**src/rtl/sta_pkg.sv**
```systemverilog
// Shared types, fail codes and graph constants for the STA timing-graph self-test driver.
// Node ranks define the topological order the generated DAG must respect.
package sta_pkg;

    localparam int N_NODE = 16;
    localparam int N_EDGE = 32;

    // Fibonacci taps 16,14,13,11 as a bit mask over state[15:0]
    localparam logic [15:0] LFSR_TAPS = 16'hB400;

    typedef enum logic [2:0] {
        ST_IDLE = 3'd0,
        ST_GEN  = 3'd1,
        ST_SEND = 3'd2,
        ST_WAIT = 3'd3,
        ST_RECV = 3'd4,
        ST_DONE = 3'd5
    } state_e;

    localparam logic [2:0] FC_OK    = 3'd0;
    localparam logic [2:0] FC_TMO   = 3'd1;
    localparam logic [2:0] FC_FIRST = 3'd2;
    localparam logic [2:0] FC_LAST  = 3'd3;
    localparam logic [2:0] FC_HOP   = 3'd4;
    localparam logic [2:0] FC_SUM   = 3'd5;
    localparam logic [2:0] FC_LONG  = 3'd6;
    localparam logic [2:0] FC_WD    = 3'd7;

    // Source ranks first, sink ranks last, everything else keeps its order
    function automatic logic [3:0] rank(input logic [3:0] n);
        if (n == 4'd0)
            rank = 4'd0;
        else if (n == 4'd1)
            rank = 4'd15;
        else
            rank = n - 4'd1;
    endfunction

endpackage

```
**src/rtl/sta_lfsr16.sv**
```systemverilog
// 16-bit Fibonacci LFSR; load has priority over enable, state updates one cycle later.
// No flow control: the owner decides when to step via en_i.
module sta_lfsr16
    import sta_pkg::*;
(
    input  logic        clk,
    input  logic        rst_n,
    input  logic        load_i,
    input  logic        en_i,
    input  logic [15:0] seed_i,
    output logic [15:0] state_o
);

    logic [15:0] state_q, state_d;

    always_comb begin
        state_d = state_q;
        if (load_i)
            state_d = seed_i;
        else if (en_i)
            state_d = {state_q[14:0], ^(state_q & LFSR_TAPS)};
    end

    always_ff @(posedge clk or negedge rst_n) begin
        if (!rst_n)
            state_q <= 16'h0000;
        else
            state_q <= state_d;
    end

    assign state_o = state_q;

endmodule

```
**src/rtl/sta_graph_driver.sv**
```systemverilog
// Self-test master for the STA core: builds a random 16-node DAG, streams it, then checks the path reply.
// Stream is fixed-length with no backpressure; the reply is consumed one node per out_valid cycle.
module sta_graph_driver
    import sta_pkg::*;
#(
    parameter int          TIMEOUT  = 1024,
    parameter logic [15:0] SEED_DEF = 16'hACE1
)
(
    input  logic        clk,
    input  logic        rst_n,
    input  logic        start,
    input  logic [15:0] seed,
    output logic        busy,
    output logic        in_valid,
    output logic [3:0]  delay,
    output logic [3:0]  source,
    output logic [3:0]  destination,
    input  logic        out_valid,
    input  logic [7:0]  worst_delay,
    input  logic [3:0]  path,
    output logic        done,
    output logic        pass,
    output logic [2:0]  fail_code,
    output logic [7:0]  rpt_delay,
    output logic [4:0]  rpt_len
);

    localparam int TW = $clog2(TIMEOUT + 1);

    state_e          state_q, state_d;
    logic [5:0]      ecnt_q, ecnt_d;
    logic [TW-1:0]   tmo_q, tmo_d;
    logic [4:0]      len_q, len_d;
    logic [7:0]      sum_q, sum_d;
    logic [7:0]      rptd_q, rptd_d;
    logic [3:0]      prev_q, prev_d;
    logic [2:0]      fail_q, fail_d;
    logic            pass_q, pass_d;
    logic [2:0]      code, node_code, end_code;

    logic [7:0]                 edge_q [N_EDGE];
    logic [3:0]                 dly_q  [N_NODE];
    logic [N_NODE*N_NODE-1:0]   used_q;

    logic [15:0] lfsr;
    logic [3:0]  lfsr_unused;
    logic        start_go, gen_acc, node_vld, first;
    logic [3:0]  cand_a, cand_b, cand_src, cand_dst;

    assign start_go    = (state_q == ST_IDLE) && start;
    assign lfsr_unused = lfsr[15:12];

    sta_lfsr16 u_lfsr (
        .clk     (clk),
        .rst_n   (rst_n),
        .load_i  (start_go),
        .en_i    ((state_q == ST_GEN) || (state_q == ST_SEND)),
        .seed_i  ((seed == 16'd0) ? SEED_DEF : seed),
        .state_o (lfsr)
    );

    // Candidate edge, oriented so it always points forward in rank order
    always_comb begin
        cand_a = lfsr[3:0];
        cand_b = lfsr[7:4];
        if (rank(cand_a) < rank(cand_b)) begin
            cand_src = cand_a;
            cand_dst = cand_b;
        end else begin
            cand_src = cand_b;
            cand_dst = cand_a;
        end
        gen_acc = (state_q == ST_GEN) && (rank(cand_a) != rank(cand_b))
                  && !used_q[{cand_src, cand_dst}];
    end

    always_ff @(posedge clk or negedge rst_n) begin
        if (!rst_n) begin
            used_q <= '0;
            for (int i = 0; i < N_EDGE; i++) edge_q[i] <= 8'h00;
            for (int i = 0; i < N_NODE; i++) dly_q[i] <= 4'h0;
        end else begin
            if (start_go) begin
                used_q        <= '0;
                used_q[8'h01] <= 1'b1;
                edge_q[0]     <= 8'h01;
            end else if (gen_acc) begin
                used_q[{cand_src, cand_dst}] <= 1'b1;
                edge_q[ecnt_q[4:0]]          <= {cand_src, cand_dst};
            end
            if (in_valid && (ecnt_q < 6'(N_NODE)))
                dly_q[ecnt_q[3:0]] <= lfsr[11:8];
        end
    end

    assign node_vld = ((state_q == ST_WAIT) || (state_q == ST_RECV)) && out_valid;
    assign first    = (len_q == 5'd0);

    // Lowest code wins when several checks trip on the same node
    always_comb begin
        node_code = FC_OK;
        if (first) begin
            if (path != 4'd0) node_code = FC_FIRST;
        end else if (!used_q[{prev_q, path}]) begin
            node_code = FC_HOP;
        end else if (len_q >= 5'd16) begin
            node_code = FC_LONG;
        end else if (worst_delay != 8'd0) begin
            node_code = FC_WD;
        end
        if (prev_q != 4'd1)
            end_code = FC_LAST;
        else if (sum_q != rptd_q)
            end_code = FC_SUM;
        else
            end_code = FC_OK;
    end

    always_comb begin
        state_d = state_q;
        ecnt_d  = ecnt_q;
        tmo_d   = tmo_q;
        len_d   = len_q;
        sum_d   = sum_q;
        prev_d  = prev_q;
        rptd_d  = rptd_q;
        fail_d  = fail_q;
        pass_d  = pass_q;
        code    = FC_OK;
        case (state_q)
            ST_IDLE: if (start) begin
                state_d = ST_GEN;
                ecnt_d  = 6'd1;
                len_d   = 5'd0;
                sum_d   = 8'd0;
                prev_d  = 4'd0;
                rptd_d  = 8'd0;
                fail_d  = FC_OK;
                pass_d  = 1'b0;
            end
            ST_GEN: if (gen_acc) begin
                ecnt_d = ecnt_q + 6'd1;
                if (ecnt_q == 6'(N_EDGE - 1)) begin
                    state_d = ST_SEND;
                    ecnt_d  = 6'd0;
                end
            end
            ST_SEND: begin
                ecnt_d = ecnt_q + 6'd1;
                if (ecnt_q == 6'(N_EDGE - 1)) begin
                    state_d = ST_WAIT;
                    tmo_d   = '0;
                end
            end
            ST_WAIT: begin
                if (out_valid) begin
                    state_d = ST_RECV;
                end else if (tmo_q == TW'(TIMEOUT - 1)) begin
                    code    = FC_TMO;
                    state_d = ST_DONE;
                end else begin
                    tmo_d = tmo_q + 1'b1;
                end
            end
            ST_RECV: if (!out_valid) begin
                code    = end_code;
                state_d = ST_DONE;
            end
            ST_DONE: state_d = ST_IDLE;
            default: state_d = ST_IDLE;
        endcase
        if (node_vld) begin
            code   = node_code;
            len_d  = (len_q == 5'd31) ? len_q : len_q + 5'd1;
            sum_d  = sum_q + {4'd0, dly_q[path]};
            prev_d = path;
            if (first) rptd_d = worst_delay;
        end
        if (fail_q == FC_OK && state_q != ST_IDLE)
            fail_d = code;
        if (state_d == ST_DONE)
            pass_d = (fail_d == FC_OK);
    end

    always_ff @(posedge clk or negedge rst_n) begin
        if (!rst_n) begin
            state_q <= ST_IDLE;
            ecnt_q  <= 6'd0;
            tmo_q   <= '0;
            len_q   <= 5'd0;
            sum_q   <= 8'd0;
            rptd_q  <= 8'd0;
            prev_q  <= 4'd0;
            fail_q  <= FC_OK;
            pass_q  <= 1'b0;
        end else begin
            state_q <= state_d;
            ecnt_q  <= ecnt_d;
            tmo_q   <= tmo_d;
            len_q   <= len_d;
            sum_q   <= sum_d;
            rptd_q  <= rptd_d;
            prev_q  <= prev_d;
            fail_q  <= fail_d;
            pass_q  <= pass_d;
        end
    end

    assign busy        = (state_q != ST_IDLE);
    assign in_valid    = (state_q == ST_SEND);
    assign source      = in_valid ? edge_q[ecnt_q[4:0]][7:4] : 4'd0;
    assign destination = in_valid ? edge_q[ecnt_q[4:0]][3:0] : 4'd0;
    assign delay       = (in_valid && (ecnt_q < 6'(N_NODE))) ? lfsr[11:8] : 4'd0;
    assign done        = (state_q == ST_DONE);
    assign pass        = pass_q;
    assign fail_code   = fail_q;
    assign rpt_delay   = rptd_q;
    assign rpt_len     = len_q;

endmodule

```
**config.mk**
```make
export PLATFORM = asap7
export DESIGN_NAME = sta_graph_driver
export DESIGN_NICKNAME = d
export VERILOG_FILES = /design/src/rtl/sta_pkg.sv /design/src/rtl/sta_lfsr16.sv /design/src/rtl/sta_graph_driver.sv
export SDC_FILE = /design/constraint.sdc
export NUM_CORES = 1
export LEC_CHECK = 0
export BUFFER_PORTS_ARGS = -buffer_cell BUFx2_ASAP7_75t_R
export CAP_MARGIN = 20
export CORE_MARGIN = 3
export CORE_UTILIZATION = 25
export CORNER = TC
export CTS_CLUSTER_DIAMETER = 8
export DETAILED_ROUTE_END_ITERATION = 8
export PLACE_DENSITY = 0.43
export SLEW_MARGIN = 20
export SYNTH_ARGS = -nofsm -noshare
export SYNTH_HDL_FRONTEND = slang
export SYNTH_SLANG_ARGS = --single-unit
```
**constraint.sdc**
```tcl
# times in ps, capacitances in fF
create_clock -name clk -period 1228 [get_ports clk]
set_input_delay 0 -clock clk [delete_from_list [all_inputs] [get_ports clk]]
set_output_delay 0 -clock clk [all_outputs]
set_load 2 [all_outputs]
```
# After elaboration in Yosys (flattened, before gate mapping)
# Index checks and enable logic that the tools add are counted.
[op_classes]
addsub = 6
n_lt_le_gt_ge = 11
eq_ne = 20
n_mux = 82
n_bitwise = 5
reduce_logical = 37
[op_table]
columns = ["cell", "count"]
rows = [
  ["$mux 256", 3],
  ["$bwmux 256", 1],
  ["$or 256x256->256", 1],
  ["$mux 8", 11],
  ["$bwmux 64", 1],
  ["$mux 4", 15],
  ["$mux 3", 18],
  ["$mux 16", 3],
  ["$bmux 8 s5", 1],
  ["$demux 8 s5", 1],
  ["$mux 11", 3],
  ["$pmux 11 s2", 1],
  ["$mux 5", 4],
  ["$lt 8x9->1 const B", 2],
  ["$mux 6", 3],
  ["$pmux 6 s3", 1],
  ["$bmux 1 s8", 2],
  ["$bmux 4 s4", 1],
  ["$demux 4 s4", 1],
  ["$logic_not 16->1", 1],
  ["$reduce_xor 16->1", 1],
  ["$ge 5x5->1 const B", 3],
  ["$pmux 3 s5", 1],
  ["$reduce_bool 2->1", 7],
  ["other kinds (42)", 75],
]
[word_totals]
ff_bits = 641
inputBits = 32
wordCells = 220

# Logic depth before layout (Yosys ltp)
# Gate-level depths: netlist of the first run.
[logic_depth]
word_depth = 14
ltp_mapped = 22
ltp_nobuf = 15

# By module
# Synthesis of the first run repeated with hierarchy kept, for this count alone.
[hier_totals]
cells_unflattened = 4094
hier_area_um2 = 568.562
[by_module_without_submodules]
columns = ["module", "n_inst", "cells_each", "area_each_um2"]
rows = [
  ["sta_graph_driver", 1, 4003, 555.352],
  ["sta_lfsr16", 1, 91, 13.209],
]

# Worst setup path before layout of the first run
# No wires, ideal clock.
[synth_timing]
path_type = "flip-flop to flip-flop"
startpoint = "register u_lfsr.state_q[1] (netlist: u_lfsr.state_o[1])"
endpoint = "register edge_q[93] (netlist bit)"
setup_ps = 28.6
arrival_ps = 634.6
path_slack_ps = 564.8
path_stages_with_launch = 21
n_path_buf = 6
period_less_slack_ps = 663.2
cell_sequence = "DFFASRHQNx1 BUFx4f NAND2x1 AO21x1 BUFx3 AOI211x1 OR3x1 AO33x2 OR3x1 BUFx3 NAND2x2 BUFx4f OR4x1 AND5x1 NOR3x1 OA31x2 OR4x2 BUFx3 BUFx2 OR3x1 OAI21x1"
[synth_between]
elab_chain_len = 10
elab_cells_between_ends = 16
classes_between = "1 x add/sub; 1 x order compare; 2 x eq/ne; 7 x mux; 5 x reduce/logical"
[synth_rtl]
columns = ["item", "line", "text"]
rows = [
  ["start, declared", "sta_lfsr16.sv:14", "logic [15:0] state_q, state_d;"],
  ["start signal, assigned", "sta_lfsr16.sv:28", "state_q <= state_d;"],
  ["$sub 4x1->4 / $eq 4x1->1 (equally long branches)", "sta_pkg.sv:36, sta_pkg.sv:33", ""],
  ["$mux 4", "sta_pkg.sv:33", "else if (n == 4'd1)"],
  ["$mux 4", "sta_pkg.sv:31", "if (n == 4'd0)"],
  ["$lt 4x4->1", "sta_graph_driver.sv:67", "if (rank(cand_a) < rank(cand_b)) begin"],
  ["$mux 4", "sta_graph_driver.sv:67", ""],
  ["$bmux 1 s8", "sta_graph_driver.sv:75", "&& !used_q[{cand_src, cand_dst}];"],
  ["$mux 1 (not written as such)", "sta_graph_driver.sv:75", ""],
  ["$logic_not 1->1", "sta_graph_driver.sv:75", ""],
  ["$logic_and 1x1->1", "sta_graph_driver.sv:75", ""],
  ["$reduce_and 2->1 (no source line)", "--", ""],
  ["end signal, assigned by index", "sta_graph_driver.sv:90", "edge_q[ecnt_q[4:0]] <= {cand_src, cand_dst};"],
  ["end, declared", "sta_graph_driver.sv:42", "logic [7:0] edge_q [N_EDGE];"],
]
# Several ways; a longest one is shown, not always the timed one. The select of a mux whose other input is x is not followed.
# A chain may end at the register's enable or synchronous reset.

# Worst setup path after layout of the first run
[layout_timing]
startpoint = "register u_lfsr.state_q[6] (netlist: u_lfsr.state_o[6])"
endpoint = "register edge_q[108] (netlist bit)"
# The elaborated chain is that of the path after synthesis.

==> reports/qor.csv, run 1 <==
metric,value,unit
sequential area share after synthesis,43.6,%
Die Wd,53.2,µm
M3 Wirelength,9010,µm
Syn Area/Cell,0.138,µm²
WP data required,1296,ps
Die Span Y,53.2,µm
Syn Inst Count,4055,
Yosys top cell by area,DFFASRHQNx1,
H-tree depth,3,
Placeable Area,2220,µm²
post-synthesis simple-gate area fraction,21.8,%
wire length on M4,1360,µm
Slew @ Worst Pin,258,ps
Final min period,1009,ps
cell with the most instances after synthesis,DFFASRHQNx1,
Initial Util,25.2,%
CTS tree,done,
"Slowest-stage cell, CP",AO211x2,
first-pass GRT wire length,25500,µm
Clock transition at path regs,17,ps
HP Class,input port to register,
TritonCTS Buffers,74,
pin count of the biggest net entering global routing,120,
post-synthesis xor/xnor area fraction,0.489,%
via count,43200,
post-layout net count,4735,
IO Port Bufs,63,
largest family of logic cells by synthesized area,compound AO/OA/AOI/OAI gates,
number of vias per cell,8.31,
post-DP HPWL,11300,µm
endpoints failing hold,0,
vias in the first global route,36500,
Root Driver,BUFx16f,
Crit Path Category,register to register,
Seq cells post-synth,641,
First DRT Iteration DRCs,1257,
Final GP Congestion,0.569,
crit end category,register,
die area,2830,µm²
Max Freq,992,MHz
critical-path maximum fanout,73,
DRT Pass-1 Iters,4,
relative slew slack,19.4,%
Post-Route WL,18200,µm
Max Slew Vio Count,0,
Overflow after GRT,0,
worst path cell trace,INVx1 > OA211x2 > OA211x2 > OAI21x1 > OR3x1 > AO211x2 > BUFx3 > OA21x2 > AO32x1 > AOI221x1 > NOR3x1 > OA31x2 > OR4x2 > BUFx10 > NOR2x1 > OAI21x1,
MaxCap Viol Count,0,
Filler Cell Count,10100,
Post-Syn Area,558,µm²
Yosys cell types,46,
share of the synthesized area in the top cell type,43.6,%
drt drc,0,
Syn. warnings,1,
post-synthesis compound-gate area fraction,26.0,%
"Setup violations, final",0,
I/O pin total,64,
synth top area cells,"DFFASRHQNx1, OA211x2, NAND2x1",
Worst Path Arrival,1077,ps
ys flop type,DFFASRHQNx1,
Worst-Skew Late Latency,98,ps
fraction of layout cells with a size suffix above 1,27.3,%
leading cell types by count after synthesis,"DFFASRHQNx1, NAND2x1, INVx1",
routed length on M2,7580,µm
Post-CTS Hold Buffers,145,
outcome,finished clean,
Adder-Cell Fraction of Synth Area,0.110,%
Post-CTS Repair Setup Buffers,0,
"antenna viol nets, final",0,
setup TNS,0,ps
CP peak stage delay,123,ps
# diodes,0,
part of the cycle the worst path needs,82.1,%
clk sink count,641,
RSZ-0062 raised after global routing,no,
drt wl/cell,3.51,µm
Synth-to-Final Area Change,15.2,%
Clock Skew,12.2,ps
total track usage,7.41,%
CTS max path bufs,3,
"FFs w/ async S/R, synth",100,%
row cnt,174,
CP Launch Type,register,
## final timing paths
kind / end / startpoint / cells after the start / slack (ps)
hold / removal: u_lfsr.state_o[14] / start / 7 / 22
setup / recovery: edge_q[108] / u_lfsr.state_o[6] / 16 / 219
max in group asynchronous: used_q[64] / rst_n / 8 / 939
hold reg to reg: edge_q[78] / edge_q[78] / 1 / 57
setup reg to reg: edge_q[108] / u_lfsr.state_o[6] / 16 / 219
min in group asynchronous: edge_q[19] / rst_n / 6 / 24
## cell usage in the layout (no fill, tap or decap), types with 5 or more instances in the layout
cell type and n:
DFFASRHQNx1 641, TIEHIx1 641, NAND2x1 398, INVx1 368, OA211x2 303, OR3x1 294
OA21x2 270, AO21x1 253, BUFx2 205, AND2x2 200, AND3x1 190, AOI21x1 175
NOR2x1 145, BUFx24 70, OAI21x1 69, AO221x1 65, BUFx3 60, OR4x1 57
AO32x1 50, OAI22x1 44, OR2x2 31, AND4x1 20, BUFx6f 20, AOI211x1 15
OA33x2 15, XNOR2x2 14, BUFx16f 13, AND5x1 9, BUFx8 9, BUFx10 9
INVx8 8, CKINVDCx5p33 8, AO22x1 7, CKINVDCx6p67 7, OR5x1 6, AO211x2 6
NOR3x1 6, INVx4 6, INVx6 5
## layer usage
metal / vias to the layer above / GRT usage, %
M2: 25900 / 18.1
M1: 14800 / -
M6: 0 / 0
M7: - / 0
M3: 2250 / 15.3
M4: 186 / 1.42
M5: 2 / 1.07
## area by class of cell
class	instances	area (µm²)	area share, %
sequential	641	243	37.8
tap	436	12.7	1.98
clock inverter	49	11.0	1.71
tie	641	28.0	4.36
timing repair buffer	301	27.7	4.31
multi-input combinational	2670	270	42.0
clock buffer	87	33.9	5.27
inverter	371	16.3	2.53
## kinds of logic (layout without fill, tap and decap cells)
group	Yosys count	after routing
fa+ha+maj	3	3
other cells	1	641
compound gates	1286	1286
simple gates	1364	1364
xor+xnor	17	17
flops	641	641
buf+inv	743	808
## flip-flops by register name, summed over array words and instances (netlist names)
signal          count
rpt_len             5
used_q            256
prev_q              4
state_q             3
pass                1
tmo_q              11
ecnt_q              6
edge_q            256
sum_q               8
fail_code           3
rpt_delay           8
dly_q              64
u_lfsr.state_o     16
## critical path: cells and delay by family, from the launching register on
kind / cells / cell delay [ps]
AOI/OAI and AO/OA: 9 / 374
DFF: 1 / 104
buffers and inverters: 3 / 176
and+or+nand+nor: 4 / 226
## metrics by stage
| stage | util [%] | setup slack (ps) | cells | instance area (µm²) | hold WS, ps |
|---|---|---|---|---|---|
| 2_1_floorplan | - | 565 | 4695 | 586 | -21.2 |
| 3_3_place_gp | 26.3 | 259 | 4902 | 583 | 21.2 |
| 3_5_place_dp | 26.3 | 258 | 4907 | 584 | 19.4 |
| 4_1_cts | 28.8 | 252 | 5188 | 640 | 0.0440 |
| 5_1_grt | 29.0 | 201 | 5196 | 643 | 10.9 |
| 6_report | 29.0 | 219 | 5196 | 643 | 21.7 |
Power of run 1 is left out: the tool's default activity adds up to more than one toggle a clock period on the data nets, which glitch-free logic cannot reach.
==> inputs of run 2 (changes only) <==
--- a/config.mk
+++ b/config.mk
@@ -5,6 +5,7 @@
 export SDC_FILE = /design/constraint.sdc
 export NUM_CORES = 1
 export LEC_CHECK = 0
+export ABC_AREA = 1
 export BUFFER_PORTS_ARGS = -buffer_cell BUFx2_ASAP7_75t_R
 export CAP_MARGIN = 20
 export CORE_MARGIN = 3
@@ -12,7 +13,7 @@
 export CORNER = TC
 export CTS_CLUSTER_DIAMETER = 8
 export DETAILED_ROUTE_END_ITERATION = 8
-export PLACE_DENSITY = 0.43
+export PLACE_DENSITY = 0.44
 export SLEW_MARGIN = 20
 export SYNTH_ARGS = -nofsm -noshare
 export SYNTH_HDL_FRONTEND = slang
==> constraint.sdc (replaced) <==
# times in ps, capacitances in fF
create_clock -name clk -period 815 [get_ports clk]
set_input_delay 0 -clock clk [delete_from_list [all_inputs] [get_ports clk]]
set_output_delay 0 -clock clk [all_outputs]
set_load 2 [all_outputs]
==> reports/qor.csv, run 2 <==
metric,value,unit,change
Placeable Area,2360,µm²,+6.3%
Final GP Congestion,0.571,,+0.39%
part of the cycle the worst path needs,96.1,%,+14 points
Crit Path Category,register to register,,
Overflow after GRT,0,,unchanged
"FFs w/ async S/R, synth",100,%,unchanged
row cnt,179,,+2.9%
worst hold margin,17.6,ps,-4.07 ps
Max IR drop VDD,11.0,mV,
setup ws final,32.1,ps,-187 ps
total track usage,7.07,%,-0.34 points
Syn. warnings,1,,unchanged
First DRT Iteration DRCs,806,,-36%
Post-Syn Area,596,µm²,+6.8%
Max Freq,1280,MHz,+29%
biggest regs,"edge_q (256), used_q (256), dly_q (64)",,
cell with the most instances after synthesis,DFFASRHQNx1,,
IO Port Bufs,63,,unchanged
Yosys top cell by area,DFFASRHQNx1,,
Root Driver,BUFx16f,,
outcome,finished clean,,
Worst-Skew Late Latency,98,ps,about the same
drt drc,0,,unchanged
Max Slew Vio Count,0,,unchanged
I/O pin total,64,,unchanged
MaxCap Viol Count,0,,unchanged
TritonCTS Buffers,71,,-4.1%
Seq cells post-synth,641,,unchanged
critical-path maximum fanout,49,,-33%
routed length on M2,7760,µm,+2.4%
Clock transition at path regs,13,ps,-4 ps
"Setup violations, final",0,,unchanged
M3 Wirelength,9060,µm,+0.62%
via count,44200,,+2.5%
Die Wd,54.8,µm,+3.0%
Filler Cell Count,10600,,+4.9%
H-tree depth,3,,unchanged
Initial Util,25.3,%,+0.13 points
relative slew slack,24.7,%,+5.3 points
number of vias per cell,7.97,,-4.1%
DRT Pass-1 Iters,4,,unchanged
Yosys cell types,46,,unchanged
Die Span Y,54.8,µm,+3.0%
endpoints failing hold,0,,unchanged
PD cells,9780,nW/µm²,
clk sink count,641,,unchanged
sequential area share after synthesis,40.8,%,-2.8 points
"worst slack, placed",-2.81,ps,-261 ps
fraction of layout cells with a size suffix above 1,15.9,%,-11 points
CTS tree,done,,
Syn Inst Count,4321,,+6.6%
Post-Route WL,18400,µm,+0.88%
RSZ-0062 raised after global routing,no,,
WP data required,886,ps,-410 ps
die area,3010,µm²,+6.1%
Syn Area/Cell,0.138,µm²,+0.26%
Final min period,783,ps,-226 ps
setup TNS,0,ps,unchanged
synth top area cells,"DFFASRHQNx1, OAI21x1, AOI21x1",,
wire length on M4,1230,µm,-9.5%
post-layout net count,5085,,+7.4%
Worst Path Arrival,854,ps,-222 ps
Slew @ Worst Pin,241,ps,-17.0 ps
share of the synthesized area in the top cell type,40.8,%,-2.8 points
leading cell types by count after synthesis,"DFFASRHQNx1, OAI21x1, AO21x1",,
drt wl/cell,3.31,µm,-5.6%
CP Launch Type,register,,
most frequent cells in the layout,"DFFASRHQNx1, TIEHIx1, OAI21x1",,
"antenna viol nets, final",0,,unchanged
CTS max path bufs,3,,unchanged
Synth-to-Final Area Change,15.0,%,
ys flop type,DFFASRHQNx1,,
pin count of the biggest net entering global routing,122,,+1.7%
P_leak,0.500,µW,
Clock Skew,12.7,ps,+0.481 ps
vias in the first global route,38000,,+4.2%
# diodes,0,,unchanged
first-pass GRT wire length,26100,µm,+2.2%
HP Class,input port to async pin,,
crit end category,register,,
final design utilization,29.1,%,+0.10 points
post-DP HPWL,11600,µm,+2.7%
[run 2: logic make-up after synthesis]
kind of cell             after synthesis  synth area share (%)
XOR/XNOR                              23                 0.619
adder cells (fa/ha/maj)                3                 0.103
AO/OA/AOI/OAI                       1750                  32.2
buffers and inverters                851                  8.46
other                                  1               0.00734
AND/OR/NAND/NOR                     1052                  17.9
flip-flops                           641                  40.8
[run 2: path summary, 6_finish.rpt]
check / slack, ps / start / cells past startpoint / end
min in group clk: 19 / seed[1] / 8 / u_lfsr.state_o[1]
max in group asynchronous: 649 / rst_n / 8 / edge_q[151]
max: 32 / u_lfsr.state_o[6] / 24 / edge_q[61]
min reg2reg: 61 / used_q[132] / 1 / used_q[132]
max reg2reg: 32 / u_lfsr.state_o[6] / 24 / edge_q[61]
min: 18 / rst_n / 6 / edge_q[88]
[run 2: worst max-delay path, stage by stage (launching register included)]
cell         delay (ps)
DFFASRHQNx1          85
INVx2                30
AOI21x1              19
XOR2x2               42
NAND2x1              11
NAND2x1              20
INVx1                14
AOI21x1              28
NAND2x1              32
BUFx10               42
AOI21x1              33
OAI21x1              15
AOI21x1              18
NOR2x1               19
AOI21x1              15
NOR2x1               20
NAND2x1              31
NAND2x1              17
NAND2x1              20
NOR2x1               23
BUFx6f               32
NAND3x1              28
BUFx6f               40
OAI21x1              21
NAND2x1              20
[run 2: cell type report]
class / count / area, µm² / area share [%]
clock buffers: 92 / 33.7 / 4.92
flip-flops and latches: 641 / 243 / 35.5
repair buffers: 374 / 35.3 / 5.15
inverters: 493 / 22.2 / 3.24
tie cells: 641 / 28.0 / 4.09
clock inverters: 38 / 7.49 / 1.09
multi-input cells: 2828 / 303 / 44.1
well taps: 448 / 13.1 / 1.91
[run 2: where the power goes]
part,total [µW],internal (µW),switching [µW]
logic,4050,1000,3050
registers,1190,1010,183
clock network,1450,961,491
[run 2: per-layer routing]
metal	track usage [%]	share of wire, %
M2	17.4	42
M3	14.4	49
M4	1.35	6.7
M5	1.02	1.8
M6	0	0
M7	0	0
[run 2: through the flow]
stage,cells,total power [µW],cell area (µm²)
floorplan,4961,4310,624
global placement,5260,5180,630
detailed placement,5260,5190,630
CTS,5542,6690,683
global route,5555,6920,685
finish,5555,6700,685
[run 2: repair_timing]
item	4_1_cts	5_1_grt
setup buffers	5	9
endpoints found under the hold margin	175	0
hold buffers	147	0
gates cloned	0	0
pin swaps	2	2
setup endpoints to repair	54	230
(Power assumes the default switching activity.)
==> inputs of run 3 (changes only) <==
--- a/config.mk
+++ b/config.mk
@@ -6,7 +6,7 @@
 export NUM_CORES = 1
 export LEC_CHECK = 0
 export ABC_AREA = 1
-export BUFFER_PORTS_ARGS = -buffer_cell BUFx2_ASAP7_75t_R
+export BUFFER_PORTS_ARGS = -buffer_cell BUFx4_ASAP7_75t_R
 export CAP_MARGIN = 20
 export CORE_MARGIN = 3
 export CORE_UTILIZATION = 25
==> reports/qor.csv, run 3 (synthesized netlist as in run 2, its figures left out) <==
metric,value,unit,change
sequential power share,17.6,%,-0.2 points
drt wl/cell,3.33,µm,+0.53%
Worst Path Arrival,865,ps,+10 ps
setup TNS,0,ps,unchanged
crit end category,register,,
Max IR drop VDD,8.49,mV,-23%
Initial Util,25.3,%,unchanged
M3 Wirelength,9100,µm,+0.47%
Reg2Reg Setup Slack,24,ps,-8 ps
Max Freq,1260,MHz,-1.0%
endpoints failing hold,0,,unchanged
H-tree depth,3,,unchanged
most frequent cells in the layout,"DFFASRHQNx1, TIEHIx1, OAI21x1",,
wire length on M4,1270,µm,+2.8%
worst r2r src,u_lfsr.state_o[6],,
P_sw,3750,µW,+0.69%
I/O pin total,64,,unchanged
# diodes,0,,unchanged
Final Power,6790,µW,+1.3%
worst path cell trace,INVx2 > AOI21x1 > XOR2x2 > NOR2x1 > OAI21x1 > OAI21x1 > BUFx6f > OAI21x1 > INVx5 > NOR2x2 > INVx2 > AOI21x1 > NOR2x1 > AOI21x1 > NOR2x1 > NAND2x1 > NAND2x1 > NAND2x1 > NOR2x2 > BUFx10 > NOR2x2 > AO21x1,,
routed length on M2,7750,µm,about the same
CP peak stage delay,86,ps,about the same
outcome,finished clean,,
Internal Power,3040,µW,+2.1%
P_leak,0.505,µW,+0.97%
part of the cycle the worst path needs,97.1,%,+1.0 points
Buf/Inv on CP,5,,unchanged
Synth-to-Final Area Change,15.3,%,
Final GP Congestion,0.569,,-0.32%
DRT Pass-1 Iters,4,,unchanged
Post-Layout Inst Area,687,µm²,+0.28%
MaxCap Viol Count,0,,unchanged
Clock Skew,11.5,ps,-1.22 ps
Overflow after GRT,0,,unchanged
Placeable Area,2360,µm²,unchanged
CTS max path bufs,3,,unchanged
Filler Cell Count,10700,,+0.73%
hold path startpoint,out_valid,,
"antenna viol nets, final",0,,unchanged
Die Span Y,54.8,µm,unchanged
critical-path maximum fanout,57,,+16%
Sw Ratio,55.2,%,-0.34 points
vias in the first global route,38000,,-0.079%
Root Driver,BUFx16f,,
WP data required,889,ps,+2 ps
Worst-Skew Late Latency,100,ps,+3 ps
Clock transition at path regs,13,ps,about the same
non-filler instance count after layout,5543,,-0.22%
IO Port Bufs,63,,unchanged
Final min period,791,ps,+8.31 ps
TritonCTS Buffers,74,,+4.2%
first-pass GRT wire length,26200,µm,+0.55%
total track usage,7.11,%,+0.037 points
Die Wd,54.8,µm,unchanged
Min-Delay Endpoint,state_q[0],,
First DRT Iteration DRCs,863,,+7.1%
FF-to-FF path depth,22,,-8.3%
row cnt,179,,unchanged
placed cell count,5264,,+0.076%
drt drc,0,,unchanged
die area,3010,µm²,unchanged
relative slew slack,4.01,%,-21 points
DR top layer,M7,,
Worst R2R End,used_q[85],,
via count,44000,,-0.57%
post-layout net count,5070,,-0.29%
PD cells,9880,nW/µm²,+1.0%
Slew @ Worst Pin,307,ps,+66.4 ps
RSZ-0062 raised after global routing,no,,
clk sink count,641,,unchanged
post-DP HPWL,11700,µm,+1.4%
Worst Hold Depth,5,,
Post-Route WL,18500,µm,+0.32%
"Setup violations, final",0,,unchanged
CP Launch Type,register,,
pin count of the biggest net entering global routing,132,,+8.2%
fraction of layout cells with a size suffix above 1,15.8,%,-0.18 points
biggest regs,"edge_q (256), used_q (256), dly_q (64)",,
Placement Cell Area,633,µm²,+0.39%
number of vias per cell,7.94,,-0.35%
HP Class,input port to register,,
Crit Path Category,register to register,,
"Slowest-stage cell, CP",DFFASRHQNx1,,
Crit path max-delay family,simple AND/OR/NAND/NOR gates,,
Comb pwr share,60.5,%,about the same
Clock power frac,21.9,%,+0.2 points
CTS tree,done,,
Max Slew Vio Count,0,,unchanged
final design utilization,29.2,%,+0.082 points
[run 3: what timing repair did]
action                                 4_1_cts  5_1_grt
endpoints found under the hold margin      348        0
setup endpoints to repair                    0      158
setup buffers                                0       12
resized for setup                            0        4
hold buffers                               127        0
[run 3: per-stage QoR]
step | hold WS (ps) | worst slack [ps]
after global placement | 7.32 | 15.4
final | 11.9 | 23.8
after CTS | 0.0771 | 3.58
after global routing | 8.03 | 0.137
after detailed placement | 6.90 | 12.5
after floorplan | -21.2 | 155
[run 3: worst max-delay path by stage]
stage,start,to,slack (ps),cells past startpoint
global placement,u_lfsr.state_o[1],edge_q[174],15,24
finish,u_lfsr.state_o[6],used_q[85],24,22
detailed placement,u_lfsr.state_o[1],used_q[3],13,23
CTS,u_lfsr.state_o[7],used_q[87],4,21
global route,u_lfsr.state_o[6],edge_q[252],0.1,23
floorplan,u_lfsr.state_o[0],edge_q[126],155,27
[run 3: power groups by stage]
| stage | registers, µW | clock network, µW | logic [µW] |
|---|---|---|---|
| global placement | 1210 | 0 | 4030 |
| global route | 1200 | 1540 | 4260 |
| floorplan | 1170 | 0 | 3140 |
| finish | 1190 | 1490 | 4110 |
| detailed placement | 1210 | 0 | 4030 |
| CTS | 1200 | 1510 | 4070 |
[run 3: area by class of cell]
cell class                      instances  area [µm²]  share of cell area [%]
Multi-Input combinational cell       2828         303                    44.0
Sequential cell                       641         243                    35.4
Timing Repair Buffer                  356        35.6                    5.17
Clock buffer                           93        34.5                    5.01
Tie cell                              641        28.0                    4.08
Inverter                              493        22.2                    3.23
Tap cell                              448        13.1                    1.90
Clock inverter                         43        8.37                    1.22
[run 3: layer usage]
metal,up-vias,track usage (%)
M5,5,0.915
M3,2046,14.5
M6,4,0.00603
M7,-,0.0127
M1,15300,-
M4,220,1.48
M2,26400,17.5
[run 3: worst min-delay path, delay by kind of cell]
family	cells	cell delay, ps
AOI/OAI and AO/OA	2	41
and+or+nand+nor	1	41
buffers and inverters	2	39
